$ cat config.mk
export PLATFORM = ihp-sg13g2
export DESIGN_NAME = sd_relu_conv
export DESIGN_NICKNAME = d
export VERILOG_FILES = /design/src/rtl/sd_relu_conv.sv
export SDC_FILE = /design/constraint.sdc
export NUM_CORES = 1
export LEC_CHECK = 0
export ABC_CLOCK_PERIOD_IN_PS = 2300
export BUFFER_PORTS_ARGS = -buffer_cell sg13g2_buf_2
export CAP_MARGIN = 20
export CORE_ASPECT_RATIO = 0.5
export CORE_MARGIN = 20
export CORE_UTILIZATION = 50
export CTS_BUF_LIST = sg13g2_buf_4 sg13g2_buf_8
export DETAILED_ROUTE_END_ITERATION = 7
export GPL_ROUTABILITY_DRIVEN = 0
export GPL_TIMING_DRIVEN = 1
export PLACE_DENSITY_LB_ADDON = 0.15
export SLEW_MARGIN = 10
export SYNTH_ARGS = -nofsm -noshare
export SYNTH_HDL_FRONTEND = slang
export SYNTH_SLANG_ARGS = --single-unit
$ cat constraint.sdc
create_clock -name clk -period 2.3 [get_ports clk]
set_input_delay 0.46 -clock clk [delete_from_list [all_inputs] [get_ports clk]]
set_output_delay 0.46 -clock clk [all_outputs]
set_load 0.02 [all_outputs]
$ cat src/rtl/sd_relu_conv.sv
// Online signed-digit (MSB-first, radix-2) to binary converter with ReLU output.
// Early termination on a negative leading digit is enabled by SD_RELU_EARLY_TERM_EN.
module sd_relu_conv #(
    parameter int N     = 16,
    parameter int DELTA = 5
) (
    input  logic         clk,
    input  logic         rst,
    input  logic         start,
    input  logic         z_p,
    input  logic         z_n,
    output logic [N-1:0] relu_q,
    output logic         done,
    output logic         neg,
    output logic         term,
    output logic         busy
);
    localparam int CMAX = (N > DELTA) ? N : DELTA;
    localparam int CW   = $clog2(CMAX + 1);

    typedef enum logic [1:0] {IDLE, WAIT, CONV, DONE} state_t;

    state_t        state_q, state_d;
    logic [CW-1:0] cnt_q, cnt_d;
    logic [N:0]    q_q, q_d;
    logic [N:0]    qm_q, qm_d;
    logic [N-1:0]  relu_val_q, relu_val_d;
    logic          neg_q, neg_d;
    logic          seen_q, seen_d;
    logic          done_q, done_d;
    logic          term_q, term_d;
    logic          d_pos, d_neg;

    // (1,1) cancels to zero, same as (0,0)
    assign d_pos = z_p & ~z_n;
    assign d_neg = z_n & ~z_p;

    always_comb begin
        state_d    = state_q;
        cnt_d      = cnt_q;
        q_d        = q_q;
        qm_d       = qm_q;
        relu_val_d = relu_val_q;
        neg_d      = neg_q;
        seen_d     = seen_q;
        done_d     = 1'b0;
        term_d     = 1'b0;
        case (state_q)
            IDLE: begin
                if (start) begin
                    cnt_d      = '0;
                    q_d        = '0;
                    qm_d       = '1;
                    neg_d      = 1'b0;
                    seen_d     = 1'b0;
                    relu_val_d = '0;
                    state_d    = (DELTA == 0) ? CONV : WAIT;
                end
            end
            WAIT: begin
                if (cnt_q == CW'(DELTA - 1)) begin
                    cnt_d   = '0;
                    state_d = CONV;
                end else begin
                    cnt_d = cnt_q + 1'b1;
                end
            end
            CONV: begin
                if (d_pos) begin
                    q_d  = {q_q[N-1:0], 1'b1};
                    qm_d = {q_q[N-1:0], 1'b0};
                end else if (d_neg) begin
                    q_d  = {qm_q[N-1:0], 1'b1};
                    qm_d = {qm_q[N-1:0], 1'b0};
                end else begin
                    q_d  = {q_q[N-1:0], 1'b0};
                    qm_d = {qm_q[N-1:0], 1'b1};
                end
                // The leading nonzero digit fixes the sign of the whole number
                if (!seen_q && (d_pos || d_neg)) begin
                    seen_d = 1'b1;
                    neg_d  = d_neg;
                end
`ifdef SD_RELU_EARLY_TERM_EN
                if (!seen_q && d_neg) begin
                    state_d    = DONE;
                    done_d     = 1'b1;
                    term_d     = 1'b1;
                    relu_val_d = '0;
                end else
`endif
                if (cnt_q == CW'(N - 1)) begin
                    state_d    = DONE;
                    done_d     = 1'b1;
                    relu_val_d = neg_d ? '0 : q_d[N-1:0];
                end else begin
                    cnt_d = cnt_q + 1'b1;
                end
            end
            DONE: begin
                state_d = IDLE;
            end
            default: begin
                state_d = IDLE;
            end
        endcase
    end

    always_ff @(posedge clk) begin
        if (rst) begin
            state_q    <= IDLE;
            cnt_q      <= '0;
            q_q        <= '0;
            qm_q       <= '1;
            relu_val_q <= '0;
            neg_q      <= 1'b0;
            seen_q     <= 1'b0;
            done_q     <= 1'b0;
            term_q     <= 1'b0;
        end else begin
            state_q    <= state_d;
            cnt_q      <= cnt_d;
            q_q        <= q_d;
            qm_q       <= qm_d;
            relu_val_q <= relu_val_d;
            neg_q      <= neg_d;
            seen_q     <= seen_d;
            done_q     <= done_d;
            term_q     <= term_d;
        end
    end

    assign relu_q = relu_val_q;
    assign done   = done_q;
    assign neg    = neg_q;
    assign term   = term_q;
    assign busy   = (state_q == WAIT) || (state_q == CONV);
endmodule

==> results_dict.tcl, run 1 <==
set metrics [dict create \
    cp.required_ns 1.84 \
    drive_gt1_share_pct 8.115 \
    p_switching_mw 0.3002 \
    synthSimpleGateAreaFrac_pct 18.15 \
    yosys.area_share.xor_xnor_pct 0.2689 \
    cts_made_buffers 9 \
    gr-total-overflow 0 \
    worstPathArrival_ns 0.94 \
    synth_cells 325 \
    grt_use_total_pct 6.652 \
    grt_pass1_vias 2579 \
    period_minus_slack_ns 1.398 \
    worstSetupPathType "flop to output port" \
    die_x_um 186.9 \
    grt_pass1_wl_um 15880 \
    synth_ff_type "dfrbpq_1" \
    dieArea_sq_um 21210 \
    worst_pin_slew_ns 0.4014 \
    synth_compound_area_share_pct 15.76 \
    final_nets 426 \
    die_y_um 113.5 \
    maxSlewHeadroom_pct 83.99 \
    status "finished, final reports clean" \
    cp_max_fo 8 \
    utilization_pct 62.57 \
    wl_um 9981 \
    htree_levels 3 \
    cts_tree "done" \
    grt_max_degree 9 \
    wl_metal3_um 4688 \
    antenna_found_initial 0 \
    core_sq_um 9961 \
    end_kind "output port" \
    timing.fmax_mhz 715.2 \
    row_count 18 \
    ioPinCount 25 \
    drtIter0Drc 109 \
    power_frac_seq_pct 67.3 \
    synth_cell_types 29 \
    grt_setup_unrepaired "false" \
    ys_warn_count 1 \
    routedLengthmetal2_um 5035 \
    clk_path_buf_depth 2 \
    power.share.combinational_pct 5.6 \
    sw_frac_of_total_pct 15.73 \
    power.leakage_nw 263.7 \
    cts.clk_slew.worst_paths_ns 0.03 \
    avgRoutedWirePerCell_um 23.82 \
    setup_viol 0 \
    postCtsSetupBuffers 0 \
    ant_nets 0 \
    drv_fanout 0 \
    post_cts_resized 0 \
    crit_chain "buf_1, xor2_1, buf_2" \
    synth-seq-area-share_pct 50.83 \
    skew_ns 0.004267 \
    hold_path_class "flop to flop" \
    synth_mux_area_share_pct 10.42 \
    max-vdd-ir-drop_mv 3.011 \
    vias_per_cell 5.938 \
    hold_violations 0 \
    diodes 0 \
    cts.sinks 56 \
    ys_ff_latch 56 \
    dr.pass1.iters 4 \
    syn_to_final_growth_pct 15.46 \
    cts_hold_buf 0 \
    clk_latency_ns 0.18 \
    p_int_mw 1.607 \
    drv_slew 0 \
    period_share_pct 60.79 \
    cellPowerDensity_nw_per_um2 306.1 \
    start_util_pct 54.19 \
    drc 0 \
    syn-cell-area_sq_um 5398 \
    crit_path_start_kind "flop" \
    cp_slowest_cell "dfrbpq_1" \
    cts_root_buf "buf_8" \
    cp_slowest_stage_delay_ns 0.23 \
    wl_metal4_um 257 \
    dp_hpwl_um 7781 \
    syn_area_per_cell_sq_um 16.61 \
    power.share.clock_pct 27.0 \
    routed-via-count 2488 \
    synth_comb_area_leader "simple AND/OR/NAND/NOR gates" \
    maxCapViolCount 0 \
    tns_ns 0 \
    num_tap_cells 0 \
    top_layer_used "Metal4" \
    io_buffers 23 \
]
[stage by stage]
step | area, sq um | total power [mW] | instances | setup slack [ns] | hold slack [ns]
final | 6232 | 1.908 | 419 | 0.9018 | 0.3108
after global placement | 6020 | 1.399 | 410 | 0.7476 | 0.2888
after detailed placement | 6020 | 1.401 | 410 | 0.7161 | 0.3043
after global routing | 6232 | 1.965 | 419 | 0.7780 | 0.3271
after CTS | 6232 | 1.919 | 419 | 0.8803 | 0.3128
after floorplan | 5797 | 1.376 | 380 | 1.084 | 0.2778
[registers in the layout (all words and copies together) (netlist names)]
register / flops
q_q: 15
done: 1
relu_q: 16
cnt_q: 5
neg: 1
qm_q: 15
seen_q: 1
state_q: 2
[critical path, delay by kind of cell (launching register included)]
| family | cells | cell delay (ns) |
|---|---|---|
| buf+inv | 2 | 0.33 |
| flops | 1 | 0.23 |
| xor+xnor | 1 | 0.20 |
[logic make-up (layout without fill, tap and decap cells)]
| family | count (synthesis) | in the layout |
|---|---|---|
| and+or+nand+nor | 117 | 117 |
| AOI/OAI and AO/OA | 90 | 90 |
| DFF | 56 | 56 |
| muxes | 31 | 31 |
| buffers and inverters | 28 | 67 |
| other | 2 | 57 |
| xor gates and xnor gates | 1 | 1 |
[area by class of cell]
class | instances | area (sq um)
timing repair buffer | 53 | 426.4
sequential | 56 | 2743
inverter | 5 | 29.03
tie | 57 | 413.7
multi-input combinational | 239 | 2408
fill | 511 | 3729
clock buffer | 9 | 212.3
[cells in the final DEF (no fill, tap or decap), drive strengths merged]
master	instances
xor2	1
a22oi	5
o21ai	57
and4	3
nor3	2
dfrbpq	56
or4	1
nand3b	2
nor4	1
nand4	5
nor2	39
buf	62
a21oi	23
inv	5
a221oi	3
mux2	31
and2	5
a21o	2
tiehi	56
nand2	28
nor2b	23
nand3	2
tielo	1
nand2b	6
[synthesized netlist by cell type (2+ instances only)]
master | n | area share, %
a221oi_1 | 3 | 0.81
o21ai_1 | 57 | 9.6
nor2b_1 | 23 | 3.9
buf_2 | 7 | 1.2
nand2b_1 | 6 | 1.0
nand3b_1 | 2 | 0.47
nand3_1 | 2 | 0.34
nand4_1 | 5 | 1.0
mux2_1 | 31 | 10
dfrbpq_1 | 56 | 51
nand2_1 | 28 | 3.8
a22oi_1 | 5 | 1.0
inv_1 | 4 | 0.40
and2_1 | 5 | 0.84
a21oi_1 | 23 | 3.9
and4_1 | 3 | 0.81
buf_1 | 14 | 1.9
nor3_1 | 2 | 0.34
nor2_1 | 39 | 5.2
[final timing paths]
| kind | startpoint | end | slack [ns] | depth (start not counted) |
|---|---|---|---|---|
| max reg2reg | state_q[1] | relu_q[2] | 0.91 | 6 |
| min | q_q[14] | q_q[14] | 0.31 | 2 |
| min reg2reg | q_q[14] | q_q[14] | 0.31 | 2 |
| max | state_q[0] | busy | 0.90 | 3 |
[per-layer routing]
layer	vias up	track usage (%)
Metal1	1298	-
Metal2	1129	15.42
Metal3	61	11.61
Metal4	0	0
Metal5	-	0
[power groups by stage]
stage                     Sequential (mW)  Clock [mW]  Combinational [mW]
after floorplan                      1.30           0              0.0795
after global placement               1.30           0               0.102
after detailed placement             1.30           0               0.104
after CTS                            1.28       0.531               0.104
after global routing                 1.28       0.565               0.117
final                                1.28       0.516               0.107
No activity file was read; power rests on OpenSTA's default activity.
==> inputs of run 2 (changes only) <==
ABC_CLOCK_PERIOD_IN_PS = 1250   (was 2300)
clock period = 1.25 ns   (was 2.3 ns; I/O delays follow)
==> results_dict.tcl, run 2 (synthesis results as in run 1) <==
set metrics [dict create \
    drtIter0Drc 71 \
    io_buffers 23 \
    layout_commonest_cell "o21ai_1" \
    drv_fanout 0 \
    antenna_found_initial 0 \
    status "finished, final reports clean" \
    top_layer_used "Metal4" \
    maxSlewHeadroom_pct 90.59 \
    grt_pass1_wl_um 15930 \
    largest_reg_flops 16 \
    routedLengthmetal2_um 4797 \
    final_nets 439 \
    max-vdd-ir-drop_mv 7.000 \
    cp-endpoint "busy" \
    worstPathArrival_ns 0.90 \
    cp.required_ns 1.00 \
    htree_levels 3 \
    worstSetupPathType "flop to output port" \
    fin_cells 432 \
    grt_max_degree 9 \
    p_total_mw 3.519 \
    r2r_end "relu_q[11]" \
    dieArea_sq_um 21210 \
    fillers 531 \
    clk_latency_ns 0.17 \
    drv_slew 0 \
    ant_nets 0 \
    vias_per_cell 5.769 \
    num_tap_cells 0 \
    cts_made_buffers 9 \
    post-place-cells 423 \
    dp_hpwl_um 7851 \
    clk_path_buf_depth 2 \
    ioPinCount 25 \
    skew_ns 0.003466 \
    drc 0 \
    setup_viol 0 \
    gr-total-overflow 0 \
    maxCapViolCount 0 \
    die_y_um 113.5 \
    cp_slowest_cell "dfrbpq_1" \
    period_share_pct 92.37 \
    period_minus_slack_ns 1.155 \
    final_cell_mix "o21ai_1 (57), dfrbpq_1 (56), tiehi (56)" \
    diodes 0 \
    ff2ff_path_depth 5 \
    end_kind "output port" \
    core_sq_um 9961 \
    dr.pass1.iters 4 \
    wl_um 9821 \
    tns_ns 0 \
    cellPowerDensity_nw_per_um2 550.1 \
    grt_pass1_vias 2581 \
    cp-startpoint "state_q[0]" \
    timing.fmax_mhz 866.0 \
    grt_setup_unrepaired "false" \
    cp_slowest_stage_delay_ns 0.23 \
    start_util_pct 54.19 \
    cts.sinks 56 \
    routed-via-count 2492 \
    die_x_um 186.9 \
    row_count 18 \
    grt_use_total_pct 6.566 \
    cts_hold_buf 0 \
    cts_tree "done" \
    wl_metal3_um 4840 \
    syn_to_final_growth_pct 18.52 \
    worst_pin_slew_ns 0.2360 \
    hold_path_class "input port to flop" \
    crit_chain "buf_1, xor2_1, buf_2" \
    cts.clk_slew.worst_paths_ns 0.03 \
    worstReg2RegStart "cnt_q[3]" \
    cp_max_fo 6 \
    cts_root_buf "buf_8" \
    reg2reg_slack_ns 0.11 \
    avgRoutedWirePerCell_um 22.73 \
    crit_path_start_kind "flop" \
    hold_violations 0 \
    wl_metal4_um 183 \
    drive_gt1_share_pct 10.65 \
    power.leakage_nw 252.2 \
]
==> run 2: cell types whose count changed in the layout (fill, tap and decap cells not counted) <==
cell and change:
buf_2 +8, buf_4 +1, buf_8 +3, buf_1 +1
==> run 2: layout make-up <==
type / count / area [sq um] / area share [%]
Sequential cell: 56 / 2743 / 42.88
Clock buffer: 9 / 212.3 / 3.318
Multi-Input combinational cell: 239 / 2408 / 37.63
Inverter: 5 / 29.03 / 0.4538
Tie cell: 57 / 413.7 / 6.466
Timing Repair Buffer: 66 / 591.5 / 9.246
==> run 2: power by group <==
group	internal (mW)	total, mW	switching (mW)
registers	2.36	2.36	0.00368
logic	0.0842	0.218	0.134
clock network	0.530	0.937	0.407
total	2.97	3.52	0.544
==> run 2: layer usage <==
| layer | up-vias | global-route usage, % |
|---|---|---|
| Metal5 | - | 0 |
| Metal3 | 42 | 11.66 |
| Metal1 | 1330 | - |
| Metal4 | 0 | 0.06545 |
| Metal2 | 1120 | 14.90 |
==> run 2: worst min path at each step <==
stage,startpoint,end,slack (ns),cells past startpoint
finish,start,cnt_q[4],0.30,2
global route,start,cnt_q[4],0.29,2
CTS,start,cnt_q[4],0.30,2
detailed placement,q_q[14],q_q[14],0.30,2
global placement,q_q[14],q_q[14],0.30,2
floorplan,q_q[14],q_q[14],0.28,2
==> run 2: metrics by stage <==
step | worst slack [ns] | cell area, sq um | hold slack [ns] | utilization, %
6_report | 0.09532 | 6398 | 0.3050 | 64.23
5_1_grt | 0.001347 | 6398 | 0.2895 | 64.23
4_1_cts | 0.05187 | 6392 | 0.3042 | 64.17
3_5_place_dp | 0.05483 | 6180 | 0.3038 | 62.04
3_3_place_gp | 0.09626 | 6180 | 0.2956 | 62.04
2_1_floorplan | 0.2148 | 5797 | 0.2778 | -
==> run 2: critical path: cells and delay by family, from the launching register on <==
kind / cells / cell delay [ns]
XOR/XNOR: 1 / 0.18
buffers and inverters: 2 / 0.32
flip-flops: 1 / 0.23
==> run 2: what timing repair did <==
item / in CTS / in global routing
setup buffers: 0 / 0
setup endpoints to repair: 0 / 10
gates resized for setup: 0 / 3
==> inputs of run 3 (changes only) <==
BUFFER_PORTS_ARGS = unset   (was -buffer_cell sg13g2_buf_2)
DONT_BUFFER_PORTS = 1   (was unset)
==> results_dict.tcl, run 3 (synthesis results as in run 1) <==
set metrics [dict create \
    status "finished, final reports clean" \
    worstReg2RegStart "cnt_q[2]" \
    clk_path_buf_depth 2 \
    worst_pin_slew_ns 0.2849 \
    syn_to_final_growth_pct 13.08 \
    routed-via-count 2329 \
    clk_latency_ns 0.17 \
    drc 0 \
    dr.pass1.iters 5 \
    skew_ns 0.002007 \
    reg2reg_slack_ns 0.10 \
    io_buffers 0 \
    grt_max_degree 43 \
    worstPathArrival_ns 0.90 \
    crit_chain "buf_2, xor2_1, buf_1" \
    maxCapViolCount 0 \
    crit_path_start_kind "flop" \
    num_tap_cells 0 \
    final_nets 408 \
    hold_violations 0 \
    htree_levels 3 \
    postCtsSetupBuffers 0 \
    cts.sinks 56 \
    row_count 18 \
    cts_made_buffers 9 \
    dieArea_sq_um 21210 \
    period_minus_slack_ns 1.149 \
    wl_um 9566 \
    cts.clk_slew.worst_paths_ns 0.03 \
    drive_gt1_share_pct 5.237 \
    ioPinCount 25 \
    grt_pass1_wl_um 15680 \
    final_cell_mix "o21ai_1 (57), dfrbpq_1 (56), tiehi (56)" \
    cts_tree "done" \
    ant_nets 0 \
    cellPowerDensity_nw_per_um2 572.7 \
    cp-startpoint "state_q[0]" \
    tns_ns 0 \
    cp_max_fo 7 \
    power.leakage_nw 264.9 \
    cp_top_family "buffers and inverters" \
    drv_fanout 0 \
    hold_path_startpoint "rst" \
    grt_pass1_vias 2470 \
    critPathBufInv 2 \
    grt_setup_unrepaired "false" \
    p_total_mw 3.495 \
    antenna_found_initial 0 \
    diodes 0 \
    dp_hpwl_um 7452 \
    hold_path_class "input port to flop" \
    fin_cells 401 \
    die_y_um 113.5 \
    drv_slew 0 \
    max-vdd-ir-drop_mv 6.962 \
    layout_commonest_cell "o21ai_1" \
    post-place-cells 392 \
    die_x_um 186.9 \
    start_util_pct 54.19 \
    period_share_pct 91.88 \
    maxSlewHeadroom_pct 88.64 \
    worstSetupPathType "flop to output port" \
    avgRoutedWirePerCell_um 23.86 \
    cp_slowest_cell "dfrbpq_1" \
    setup_viol 0 \
    cp.required_ns 1.00 \
    drtIter0Drc 99 \
    largest_reg_flops 16 \
    vias_per_cell 5.808 \
    core_sq_um 9961 \
    end_kind "output port" \
    timing.fmax_mhz 870.7 \
    cp_slowest_stage_delay_ns 0.25 \
    cts_root_buf "buf_8" \
    grt_use_total_pct 6.505 \
    gr-total-overflow 0 \
]
run 3: cell count changes in the layout (fill, tap and decap cells not counted):
cell	delta
buf_2	-24
buf_1	-6
buf_8	-2
buf_4	+1
run 3: area by class of cell:
class	instances	area, sq um
flip-flops and latches	56	2743
inverters	5	29.03
tie cells	57	413.7
repair buffers	35	297.6
multi-input cells	239	2408
fillers	540	3857
clock buffers	9	212.3
run 3: per-stage QoR:
step / hold WS (ns) / worst slack (ns) / util (%) / cell area [sq um]
global placement: 0.2835 / 0.1434 / 59.11 / 5888
finish: 0.1439 / 0.1014 / 61.28 / 6104
detailed placement: 0.2997 / 0.1240 / 59.11 / 5888
global route: 0.1375 / 0.003637 / 61.28 / 6104
CTS: 0.1403 / 0.008897 / 61.24 / 6100
floorplan: 0.2778 / 0.2148 / - / 5797
run 3: metal layers:
metal	part of all wire (%)	track usage, %	routed length (um)	up-vias
Metal2	51	15.53	4891	1040
Metal3	47	10.99	4534	26
Metal1	-	-	-	1263
Metal4	1.5	0.02182	141	0
Metal5	0	0	0	-
run 3: power breakdown:
| group | switching (mW) | internal, mW |
|---|---|---|
| Combinational | 0.113 | 0.0712 |
| Clock | 0.416 | 0.530 |
| Sequential | 0.00453 | 2.36 |
run 3: final timing paths:
| check | endpoint | cells past startpoint |
|---|---|---|
| max reg2reg | relu_q[2] | 5 |
| min | cnt_q[4] | 1 |
| max | busy | 3 |
| min reg2reg | q_q[11] | 2 |
run 3: timing repair:
action	CTS	global route
hold buffers	0	0
gates resized for setup	0	2
endpoints found under the setup margin	0	1
